<file path="src/rtl/fir_coeff_loader.sv">
// fir_coeff_loader
//
// Streams signed FIR tap coefficients from a configuration host into a
// shadow bank over a valid/ready port. Once the whole bank has arrived it is
// copied in one cycle into the active bank that drives fir_direct_pipe. The
// block then holds coeffs_stable low while the pipeline flushes samples that
// were computed with a mix of old and new coefficients.
//
// Optional build macro: FIR_COEFF_SYM_EN (linear-phase mode). When it is
// defined, only ceil(NUM_TAPS/2) words are loaded. Word k is written to both
// tap k and tap NUM_TAPS-1-k, and the centre tap of an odd-length filter is
// written once.
//
// Parameters
//   TAP_COEFF_WIDTH  width of one signed coefficient
//   NUM_TAPS         number of FIR taps (>= 2)
//   SETTLE_CYCLES    cycles coeffs_stable stays low after a commit (0 = none)
//
// Ports
//   clk            clock; all logic updates on the rising edge
//   rst            synchronous active-high reset
//   cfg_start      begin a load (honoured only when idle)
//   cfg_abort      discard the load in progress (honoured only while loading)
//   cfg_valid      coefficient word valid
//   cfg_coeff      coefficient word, tap order 0 upward
//   cfg_ready      high while a load is accepting words
//   busy           high whenever a load, commit or settle is in progress
//   coeff_swap     one-cycle pulse in the first cycle the new bank is visible
//   coeffs_stable  FIR output reflects a single coefficient set
//   tap_coeffs     active bank; tap i at [W*(i+1)-1 : W*i]

module fir_coeff_loader #(
  parameter int TAP_COEFF_WIDTH = 5,
  parameter int NUM_TAPS        = 50,
  parameter int SETTLE_CYCLES   = 51
) (
  input  logic                                clk,
  input  logic                                rst,
  input  logic                                cfg_start,
  input  logic                                cfg_abort,
  input  logic                                cfg_valid,
  input  logic [TAP_COEFF_WIDTH-1:0]          cfg_coeff,
  output logic                                cfg_ready,
  output logic                                busy,
  output logic                                coeff_swap,
  output logic                                coeffs_stable,
  output logic [TAP_COEFF_WIDTH*NUM_TAPS-1:0] tap_coeffs
);

  localparam int W     = TAP_COEFF_WIDTH;
  localparam int IDX_W = $clog2(NUM_TAPS + 1);

`ifdef FIR_COEFF_SYM_EN
  localparam int LOAD_COUNT = (NUM_TAPS + 1) / 2;
`else
  localparam int LOAD_COUNT = NUM_TAPS;
`endif

  // The settle counter only needs to hold SETTLE_CYCLES-1.
  localparam int CNT_W      = (SETTLE_CYCLES > 1) ? $clog2(SETTLE_CYCLES) : 1;
  localparam int CNT_INIT_I = (SETTLE_CYCLES > 0) ? SETTLE_CYCLES - 1 : 0;

  localparam logic [IDX_W-1:0] LAST_IDX = IDX_W'(LOAD_COUNT - 1);
  localparam logic [CNT_W-1:0] CNT_INIT = CNT_W'(CNT_INIT_I);

  typedef enum logic [1:0] {
    IDLE   = 2'd0,
    LOAD   = 2'd1,
    COMMIT = 2'd2,
    SETTLE = 2'd3
  } state_t;

  state_t           state_reg;
  logic [IDX_W-1:0] index_reg;
  logic [CNT_W-1:0] cnt_reg;
  logic             cfg_ready_reg;
  logic             busy_reg;
  logic             coeff_swap_reg;
  logic             coeffs_stable_reg;

  // A word is written only on a real handshake. An abort in the same cycle
  // wins, so the coincident word is dropped.
  logic wr_fire;
  logic commit_fire;

  assign wr_fire     = (state_reg == LOAD) && cfg_valid && !cfg_abort;
  assign commit_fire = (state_reg == COMMIT);

  // ---------------------------------------------------------------------
  // Control FSM. All outputs are registered and updated together with the
  // state, so each output always matches the state it belongs to.
  // ---------------------------------------------------------------------
  always_ff @(posedge clk) begin
    if (rst) begin
      state_reg         <= IDLE;
      index_reg         <= '0;
      cnt_reg           <= '0;
      cfg_ready_reg     <= 1'b0;
      busy_reg          <= 1'b0;
      coeff_swap_reg    <= 1'b0;
      coeffs_stable_reg <= 1'b1;
    end else begin
      coeff_swap_reg <= 1'b0;
      case (state_reg)
        IDLE: begin
          if (cfg_start) begin
            state_reg     <= LOAD;
            index_reg     <= '0;
            cfg_ready_reg <= 1'b1;
            busy_reg      <= 1'b1;
          end
        end

        LOAD: begin
          if (cfg_abort) begin
            // The active bank and coeffs_stable are left untouched.
            state_reg     <= IDLE;
            cfg_ready_reg <= 1'b0;
            busy_reg      <= 1'b0;
          end else if (cfg_valid) begin
            index_reg <= index_reg + IDX_W'(1);
            if (index_reg == LAST_IDX) begin
              state_reg     <= COMMIT;
              cfg_ready_reg <= 1'b0;
            end
          end
        end

        COMMIT: begin
          // The bank copy happens on this edge, so the swap pulse lines up
          // with the first cycle in which tap_coeffs shows the new bank.
          coeff_swap_reg <= 1'b1;
          if (SETTLE_CYCLES == 0) begin
            state_reg <= IDLE;
            busy_reg  <= 1'b0;
          end else begin
            state_reg         <= SETTLE;
            cnt_reg           <= CNT_INIT;
            coeffs_stable_reg <= 1'b0;
          end
        end

        SETTLE: begin
          if (cnt_reg == '0) begin
            state_reg         <= IDLE;
            busy_reg          <= 1'b0;
            coeffs_stable_reg <= 1'b1;
          end else begin
            cnt_reg <= cnt_reg - CNT_W'(1);
          end
        end

        default: begin
          state_reg <= IDLE;
        end
      endcase
    end
  end

  // ---------------------------------------------------------------------
  // Per-tap shadow and active registers. Each tap compares the load index
  // against its own position (and, in linear-phase mode, against its mirror
  // position). A decoded write enable therefore replaces a wide write mux.
  // ---------------------------------------------------------------------
  genvar gi;
  generate
    for (gi = 0; gi < NUM_TAPS; gi++) begin : g_tap
      logic         tap_we;
      logic [W-1:0] shadow_reg;
      logic [W-1:0] active_reg;

`ifdef FIR_COEFF_SYM_EN
      assign tap_we = wr_fire && ((index_reg == IDX_W'(gi)) ||
                                  (index_reg == IDX_W'(NUM_TAPS - 1 - gi)));
`else
      assign tap_we = wr_fire && (index_reg == IDX_W'(gi));
`endif

      always_ff @(posedge clk) begin
        if (rst) begin
          shadow_reg <= '0;
        end else if (tap_we) begin
          shadow_reg <= cfg_coeff;
        end
      end

      always_ff @(posedge clk) begin
        if (rst) begin
          active_reg <= '0;
        end else if (commit_fire) begin
          active_reg <= shadow_reg;
        end
      end

      assign tap_coeffs[W*gi +: W] = active_reg;
    end
  endgenerate

  assign cfg_ready     = cfg_ready_reg;
  assign busy          = busy_reg;
  assign coeff_swap    = coeff_swap_reg;
  assign coeffs_stable = coeffs_stable_reg;

endmodule

</file>
<file path="config.mk">
export PLATFORM = ihp-sg13g2
export DESIGN_NAME = fir_coeff_loader
export DESIGN_NICKNAME = d
export VERILOG_FILES = /design/src/rtl/fir_coeff_loader.sv
export SDC_FILE = /design/constraint.sdc
export NUM_CORES = 1
export LEC_CHECK = 0
export BUFFER_PORTS_ARGS = -buffer_cell sg13g2_buf_4
export CORE_UTILIZATION = 29
export DETAILED_ROUTE_END_ITERATION = 6
export PLACE_DENSITY = 0.58
export SKIP_LAST_GASP = 1
export SLEW_MARGIN = 20
export SYNTH_ARGS = -nofsm -noshare
export SYNTH_HDL_FRONTEND = slang
export SYNTH_SLANG_ARGS = --single-unit
</file>
<file path="constraint.sdc">
create_clock -name clk -period 1.15 [get_ports clk]
set_clock_uncertainty 0.05 [all_clocks]
set_input_delay 0.1725 -clock clk [delete_from_list [all_inputs] [get_ports clk]]
set_output_delay 0.1725 -clock clk [all_outputs]
set_load 0.05 [all_outputs]
</file>
==> results of run 1 <==
==> area by class of cell <==
cell class              instances  area share [%]
clock buffers                  97            7.55
flip-flops and latches        518            43.5
clock inverters                 1          0.0124
repair buffers                688            17.3
multi-input cells            1443            25.1
inverters                       5          0.0560
tie cells                     518            6.45
==> stage by stage <==
stage	cell area, µm²	util [%]	setup TNS (ns)	total power [µW]	hold slack (ns)
6_report	58300	41.1	-2.07	43300	0.126
5_1_grt	58300	41.1	-17.69	44400	0.0372
4_1_cts	57300	40.4	-3.64	43600	0.0410
3_5_place_dp	52200	36.8	-45.76	25400	0.228
3_3_place_gp	52100	36.8	-47.48	25400	0.227
2_1_floorplan	45400	-	0	25100	0.219
==> power groups by stage <==
stage	registers [µW]	clock network (µW)	logic [µW]
after floorplan	24600	0	454
after global routing	24400	19000	951
final	24400	18000	835
after detailed placement	24600	0	782
after global placement	24600	0	782
after CTS	24400	18300	811
==> metal layers <==
layer   vias up  routed length, µm  share of wire [%]
Metal5        -                  0                  0
Metal4        0               1010                1.1
Metal3      117              40200                 44
Metal2     7148              50100                 55
Metal1     9199                  -                  -
==> cell usage in the layout (no fill, tap or decap), drive strengths merged, types with 2 or more instances in the layout <==
cell type    instances
nor2b              228
dlygate4sd3          6
mux2               221
inv                  6
nand3b               2
tiehi              518
or4                  3
nand2              597
nor3                15
nand2b              23
nand3                7
and3                 2
nor2                19
and2                 3
o21ai               34
dfrbpq             518
nand4                2
nor4                 7
a21oi              275
a22oi                2
buf                779
==> worst max-delay path by stage <==
stage                            start                 endpoint
after global placement       cfg_abort  g_tap[15].shadow_reg[2]
after CTS                 index_reg[0]  g_tap[15].shadow_reg[2]
after floorplan           index_reg[5]  g_tap[17].shadow_reg[0]
after detailed placement  index_reg[0]   g_tap[6].shadow_reg[0]
after global routing      index_reg[0]  g_tap[16].shadow_reg[4]
final                     index_reg[0]  g_tap[46].shadow_reg[0]
==> kinds of logic after synthesis <==
group	share of synthesized area, %
compound gates	6.81
buf+inv	4.85
flops	60.9
mux	9.62
other cells	0.0174
simple gates	17.8
==> worst min-delay path: cells and delay by family <==
kind | cells | cell delay (ns)
buf+inv | 2 | 0.25
compound gates | 1 | 0.05
==> timing repair <==
item	CTS	global route
setup endpoints to repair	479	397
setup buffers	30	23
pin swaps	32	35
hold endpoints to repair	11	0
hold buffers	6	0
resized for setup	63	139
==> run metrics, run 1 <==
reg2reg end=g_tap[46].shadow_reg[0]; max-cap violation count=0; R2R setup slack=-0.08 ns; syn avg cell area=about 19 µm²; PortBufs=263; Final Hold Viols=0; Clock power frac=between 40% and 50%; final critical-path required period=1.23 ns; fin nets=approximately 3300; hold crit path type=in2reg; PwrDens=~740 nW/µm²; Setup CP Type=reg2reg; pins over their fanout limit=1; first-pass GRT wire length=135 mm; CTS Sinks=518; worst slew pin tran=approximately 0.21 ns; clock transition at the registers of the reported paths=0.03 ns; Metal3 Track Usage GR=11.3%; DR WL/cell=~28 µm; Max Fclk=810 MHz; Non-Filler Instances=around 3300; critical-path cell list=buf_8, nand2b_2, buf_2, nor2_2, buf_2, nand2_2, buf_1, mux2_1; GRT Metal2 Usage=about 17%; Netlist cell types=32; Synth area leader=dfrbpq_1; Logic pwr share=between 1.5 and 2%; switch share=14.8%; WP depth=8; Tap Cells=0; Critical-path top delay cell=dfrbpq_2; Setup Viol. Count Final=about 110; Synth Instances=2155; fin crit share=107%; Max rail drop VDD=29700 µV; top-area cell type share of the netlist area=60.9%; chip height=around 410 µm; Worst setup EP type=flip-flop; via count=approximately 16000; placed insts=between 3000 and 4000; Initial DRC Count=roughly 600; GPL Wtd Cong=0.508; DP Wirelength=approximately 71 mm; vias in the first global route=between 15000 and 20000; GR Overflow Total=0; number of fill cells=around 8500; WHS Path Cells=3; Switch Pwr=6400 µW; area occupied by multi-input gates=14700 µm²; violated checks=fanout limit, setup timing; Clock Tree Buf Depth=3; TritonCTS clock tree=done; antenna cells=0; reg-to-reg startpoint=index_reg[0]; row count=between 90 and 100; sequential standard cell area=roughly 25000 µm²; Main synth FF type=dfrbpq_1; Hold EP=g_tap[16].active_reg[1]; PnR worst setup slack=-0.0849 ns; largest net degree at the start of global routing=17; Die Footprint=roughly 170000 µm²; 1st-pass router iterations=5; P_int=roughly 37000 µW; Clk Latency, worst-skew pair=about 0.34 ns; R2R cell count=8; buffers plus inverters on the worst setup path=4; Final ANT Viol Nets=0; Rel. slew slack=about nine tenths; Crit path largest cell delay=roughly 0.20 ns; Syn Std Cell Area=around 42000 µm²; most common cell in the netlist=nand2_1; leading post-synthesis cells by cell area=dfrbpq_1, nand2_1, mux2_1; Final Slew Violations=0; All-Layer GR Usage=under 10%; final WL=between 90 and 100 mm; Syn-to-layout area delta=39.9%; crit-path most repeated cell=buf_2; Setup crit start kind=flip-flop; IO Count=264; CP arrival=1.41 ns; H-Tree Depth=4; RSZ-0062 raised after global routing=yes; Seq/Total Area, Yosys=60.9%; worst slack, placed=-0.199 ns; Metal4 usage=less than 1%; Critical Path RT=roughly 1.3 ns; HP Start=rst; Remaining DRCs=0; share of layout cells above drive strength 1=about a quarter; Reg power frac=between 50% and 60%; Synth top cells by count=nand2_1, dfrbpq_1, a21oi_1; cell family with most CP delay=buffers and inverters; number of synthesized register bits=518; initial antenna violation count=0; Crit Path Max Fanout=5; status=complete, but fails checks; Top Usage Layer GRT=Metal2; Initial Utilization=approximately 30%; vias per cell=5.03; Ys Warns=1; core footprint=142000 µm²; P_leak=5.65 µW; Die W=about 410 µm; Root Buffer=buf_16; CTS Buf Count=between 80 and 90
Note: power is estimated with default switching activity, not from simulation.
==> inputs of run 2 (changes only) <==
--- a/config.mk
+++ b/config.mk
@@ -8,6 +8,7 @@
 export BUFFER_PORTS_ARGS = -buffer_cell sg13g2_buf_4
 export CORE_UTILIZATION = 29
 export DETAILED_ROUTE_END_ITERATION = 6
+export HOLD_SLACK_MARGIN = 0.06
 export PLACE_DENSITY = 0.58
 export SKIP_LAST_GASP = 1
 export SLEW_MARGIN = 20
==> constraint.sdc (replaced) <==
create_clock -name clk -period 1.15 [get_ports clk]
set_clock_uncertainty 0.05 [all_clocks]
set_input_delay 0.1725 -clock clk [delete_from_list [all_inputs] [get_ports clk]]
set_output_delay 0.1725 -clock clk [all_outputs]
set_load 0.1 [all_outputs]
==> run 2 against run 1 <==
  * The flow still finishes with violations (fanout limit, setup timing)
  * Flip-flop and latch count unchanged
  * Combinational power is 2% higher
  * Register-to-register slack hardly changed
  * Largest cell class unchanged
  * Die area did not move
  * Core utilization barely moved
  * Highest routed layer unchanged
==> run metrics, run 2 (synthesis gave the netlist of run 1 again) <==
clock transition at the registers of the reported paths=around 0.030 ns; PwrDens=about 740 nW/µm²; status=complete, but fails checks; final critical-path required period=1.24 ns; fin crit share=108%; Cell Area, Placed=~52000 µm²; critical-path cell list=buf_8, nand2b_2, buf_2, nor2_2, buf_2, nand2_2, buf_1, mux2_1; vias in the first global route=17991; share of layout cells above drive strength 1=a little under a quarter; Setup Viol. Count Final=116; Final ANT Viol Nets=0; critical path launch point=index_reg[0]; first-pass GRT wire length=136 mm; HP Start=rst; Clk Latency, worst-skew pair=between 0.3 and 0.4 ns; Setup crit start kind=flip-flop; Final Slew Violations=0; hold crit path type=in2reg; reg-to-reg startpoint=index_reg[0]; CP arrival=between 1 and 1.5 ns; buffers plus inverters on the worst setup path=4; Max rail drop VDD=a little under 30000 µV; finished layout cell area=~58000 µm²; antenna cells=0; Setup CP Type=reg2reg; Tap Cells=0; Clock Tree Buf Depth=3; most frequent cells in the layout=tiehi, dfrbpq_1, nand2_1; worst slack, placed=-0.199 ns; Syn-to-layout area delta=39.9%; Initial DRC Count=634; Die W=414 µm; GPL Wtd Cong=0.508; violated checks=fanout limit, setup timing; P_leak=around 5.6 µW; worst slew pin tran=between 0.2 and 0.25 ns; GR Overflow Total=0; via count=16410; RSZ-0062 raised after global routing=yes; DP Wirelength=between 70 and 80 mm; Rel. slew slack=91.7%; DR WL/cell=roughly 28 µm; Crit path largest cell delay=0.20 ns; Root Buffer=buf_16; CTS Sinks=approximately 520; 1st-pass router iterations=5; Worst setup EP type=flip-flop; PnR worst setup slack=-0.0908 ns; Max Fclk=between 800 and 900 MHz; Crit Path Max Fanout=5; core footprint=142000 µm²; Initial Utilization=29.4%; row count=just under 100; IO Count=between 200 and 300; total power after layout=43300 µW; H-Tree Depth=4; Final Hold Viols=0; cell family with most CP delay=buffers and inverters; TritonCTS clock tree=done; fin nets=between 3000 and 4000; Critical Path RT=roughly 1.3 ns; max-cap violation count=0; Die Footprint=172000 µm²; area occupied by multi-input gates=between 10000 and 15000 µm²; crit-path most repeated cell=buf_2; sequential standard cell area=between 20000 and 30000 µm²; number of fill cells=~8500; vias per cell=roughly 5; pins over their fanout limit=1; All-Layer GR Usage=just under 7%; largest net degree at the start of global routing=17; initial antenna violation count=0; leading cell type in the layout, fill and taps excluded=tiehi; Critical-path top delay cell=dfrbpq_2; Remaining DRCs=0; CTS Buf Count=82; final WL=around 90 mm; PortBufs=between 200 and 300; chip height=a little over 400 µm
-- run 2: changes by cell type in the layout (fill, tap and decap cells not counted) --
cell,delta
dlygate4sd3_1,+1
-- run 2: metrics by stage --
| stage | std cells | setup TNS, ns | utilization [%] | hold WS [ns] |
|---|---|---|---|---|
| floorplan | 2672 | 0 | - | 0.219 |
| global placement | 3118 | -47.48 | 36.8 | 0.227 |
| detailed placement | 3119 | -45.76 | 36.8 | 0.228 |
| CTS | 3251 | -3.64 | 40.4 | 0.0610 |
| global route | 3271 | -17.69 | 41.2 | 0.0812 |
| finish | 3271 | -2.35 | 41.2 | 0.125 |
-- run 2: power by group --
group,switching (µW),internal [µW]
Sequential,6.85,24400
Combinational,611,239
Clock,5800,12200
-- run 2: timing repair --
item / in CTS / in global routing
hold buffers: 7 / 0
hold endpoints to repair: 13 / 0
setup endpoints to repair: 479 / 397
setup buffers: 30 / 23
pin swaps: 32 / 35
resized for setup: 63 / 139
-- run 2: per-layer routing --
| metal | vias to the layer above | part of all wire (%) | track usage, % | wire [µm] |
|---|---|---|---|---|
| Metal3 | 109 | 44 | 11.3 | 40200 |
| Metal2 | 7101 | 55 | 16.7 | 50300 |
| Metal1 | 9200 | - | - | - |
| Metal5 | - | 0 | 0 | 0 |
| Metal4 | 0 | 1.0 | 0.194 | 916 |
-- run 2: path summary, 6_finish.rpt --
check | cells past startpoint | slack [ns] | to
setup / recovery | 8 | -0.09 | g_tap[46].shadow_reg[0]
hold / removal | 3 | 0.12 | g_tap[16].active_reg[1]
setup reg to reg | 8 | -0.09 | g_tap[46].shadow_reg[0]
hold reg to reg | 2 | 0.23 | g_tap[29].active_reg[0]
-- run 2: layout make-up --
class                           instances  share of cell area, %
Clock buffer                           97                   7.54
Clock inverter                          1                 0.0124
Inverter                                5                 0.0560
Multi-Input combinational cell       1443                   25.1
Sequential cell                       518                   43.5
Tie cell                              518                   6.45
Timing Repair Buffer                  689                   17.3
-- run 2: worst register-to-register path, delay by kind of cell (launching register included) --
| family | cells | stage delay (ns) |
|---|---|---|
| buffers and inverters | 4 | 0.41 |
| AND/OR/NAND/NOR | 3 | 0.35 |
| flip-flops | 1 | 0.20 |
| multiplexers | 1 | 0.13 |
==> inputs of run 3 (changes only) <==
--- a/config.mk
+++ b/config.mk
@@ -9,6 +9,7 @@
 export CORE_UTILIZATION = 29
 export DETAILED_ROUTE_END_ITERATION = 6
 export HOLD_SLACK_MARGIN = 0.06
+export MAX_ROUTING_LAYER = Metal4
 export PLACE_DENSITY = 0.58
 export SKIP_LAST_GASP = 1
 export SLEW_MARGIN = 20
==> run 3 against run 2 <==
  * The run still ends with fanout limit, setup timing unresolved
  * Maximum frequency shrank 2.2%
  * Total power about the same
  * Sequential share of layout area increased by 0.27 points
  * Global-route usage rose by 2.6 points
  * Hold slack hardly changed
  * Largest cell class unchanged
  * Critical path type unchanged
  * Critical endpoint unchanged
==> run metrics, run 3 (synthesis gave the netlist of run 1 again) <==
GPL Wtd Cong=approximately 0.63; H-Tree Depth=4; DR WL/cell=around 28 µm; Final ANT Viol Nets=0; Setup CP Type=reg2reg; core footprint=approximately 140000 µm²; Root Buffer=buf_16; critical-path cell list=buf_8, nand2b_2, buf_2, nor2_2, buf_2, nand2_2, buf_1, mux2_1; Clk Latency, worst-skew pair=~0.34 ns; chip height=approximately 410 µm; crit-path most repeated cell=buf_2; antenna cells=0; GR Overflow Total=0; TritonCTS clock tree=done; worst slack, placed=-0.199 ns; Crit Path Max Fanout=5; Remaining DRCs=0; sequential standard cell area=around 25000 µm²; row count=99; Max Fclk=between 700 and 800 MHz; vias per cell=a little over 5; largest net degree at the start of global routing=17; Critical-path top delay cell=dfrbpq_2; Crit path largest cell delay=approximately 0.2 ns; number of fill cells=8534; CTS Sinks=roughly 520; final critical-path required period=about 1.3 ns; Die Footprint=172000 µm²; first-pass GRT wire length=136 mm; clock transition at the registers of the reported paths=about 0.03 ns; initial antenna violation count=0; share of layout cells above drive strength 1=around 22%; violated checks=fanout limit, setup timing; Critical Path RT=1.33 ns; Max rail drop VDD=29600 µV; hold crit path type=in2reg; Clock Tree Buf Depth=3; pins over their fanout limit=1; P_leak=5.66 µW; Rel. slew slack=92.1%; Syn-to-layout area delta=39.0%; PwrDens=roughly 750 nW/µm²; Sum Neg Setup Slack=-2.49 ns; vias in the first global route=approximately 18000; total power after layout=roughly 43000 µW; worst slew pin tran=0.197 ns; final WL=roughly 91 mm; 1st-pass router iterations=4; DP Wirelength=between 70 and 80 mm; Worst setup EP type=flip-flop; most frequent cells in the layout=nand2_1, tiehi, dfrbpq_1; IO Count=between 200 and 300; Final Slew Violations=0; Initial DRC Count=roughly 600; status=complete, but fails checks; max-cap violation count=0; Setup Viol. Count Final=between 100 and 150; Setup crit start kind=flip-flop; PortBufs=263; Initial Utilization=between 20% and 30%; Die W=around 410 µm; All-Layer GR Usage=9.53%; Tap Cells=0; via count=roughly 16000; RSZ-0062 raised after global routing=yes; leading cell type in the layout, fill and taps excluded=nand2_1; Final Hold Viols=0; fin crit share=110%; Hold Slack=about 0.12 ns; CP arrival=approximately 1.5 ns; fin nets=approximately 3300; area occupied by multi-input gates=between 10000 and 15000 µm²; PnR worst setup slack=-0.118 ns; CTS Buf Count=approximately 80
run 3: metrics by stage:
| step | area [µm²] | util, % | instances |
|---|---|---|---|
| global route | 58000 | 40.9 | 3270 |
| CTS | 57300 | 40.4 | 3251 |
| global placement | 52100 | 36.8 | 3118 |
| floorplan | 45400 | - | 2672 |
| finish | 58000 | 40.9 | 3270 |
| detailed placement | 52200 | 36.8 | 3119 |
run 3: worst paths after layout:
kind                                  end                    start  slack, ns  depth (start not counted)
setup / recovery  g_tap[46].shadow_reg[0]             index_reg[0]      -0.12                          8
hold / removal    g_tap[16].active_reg[1]                      rst       0.12                          3
setup reg to reg  g_tap[46].shadow_reg[0]             index_reg[0]      -0.12                          8
hold reg to reg   g_tap[29].active_reg[0]  g_tap[29].shadow_reg[0]       0.23                          2
run 3: routing by layer:
| metal | up-vias | part of all wire (%) | GRT usage [%] | wire length, µm |
|---|---|---|---|---|
| Metal5 | - | 0 | - | 0 |
| Metal3 | 131 | 44 | 11.3 | 40100 |
| Metal1 | 9182 | - | - | - |
| Metal2 | 7144 | 55 | 16.7 | 50100 |
| Metal4 | 0 | 1.3 | 0.202 | 1190 |
run 3: worst max-delay path: cells and delay by family (launching register included):
| family | cells | cell delay [ns] |
|---|---|---|
| buffers and inverters | 4 | 0.41 |
| AND/OR/NAND/NOR | 3 | 0.37 |
| flip-flops | 1 | 0.20 |
| multiplexers | 1 | 0.13 |
run 3: timing repair:
item                       CTS  global route
resized for setup           63            78
hold endpoints to repair    13             0
hold buffers                 7             0
setup buffers               30            21
setup endpoints to repair  479           453
pin swaps                   32            23
run 3: cell type report:
class / instances / share of cell area, %
clock buffer: 97 / 7.59
clock inverter: 1 / 0.0125
inverter: 5 / 0.0532
multi-input combinational: 1443 / 25.0
sequential: 518 / 43.8
tie: 518 / 6.49
timing repair buffer: 688 / 17.0
run 3: where the power goes:
group          switching [µW]  internal (µW)
Sequential               6.84          24400
Clock                    5830          12200
Combinational             608            237
Total                    6440          36900
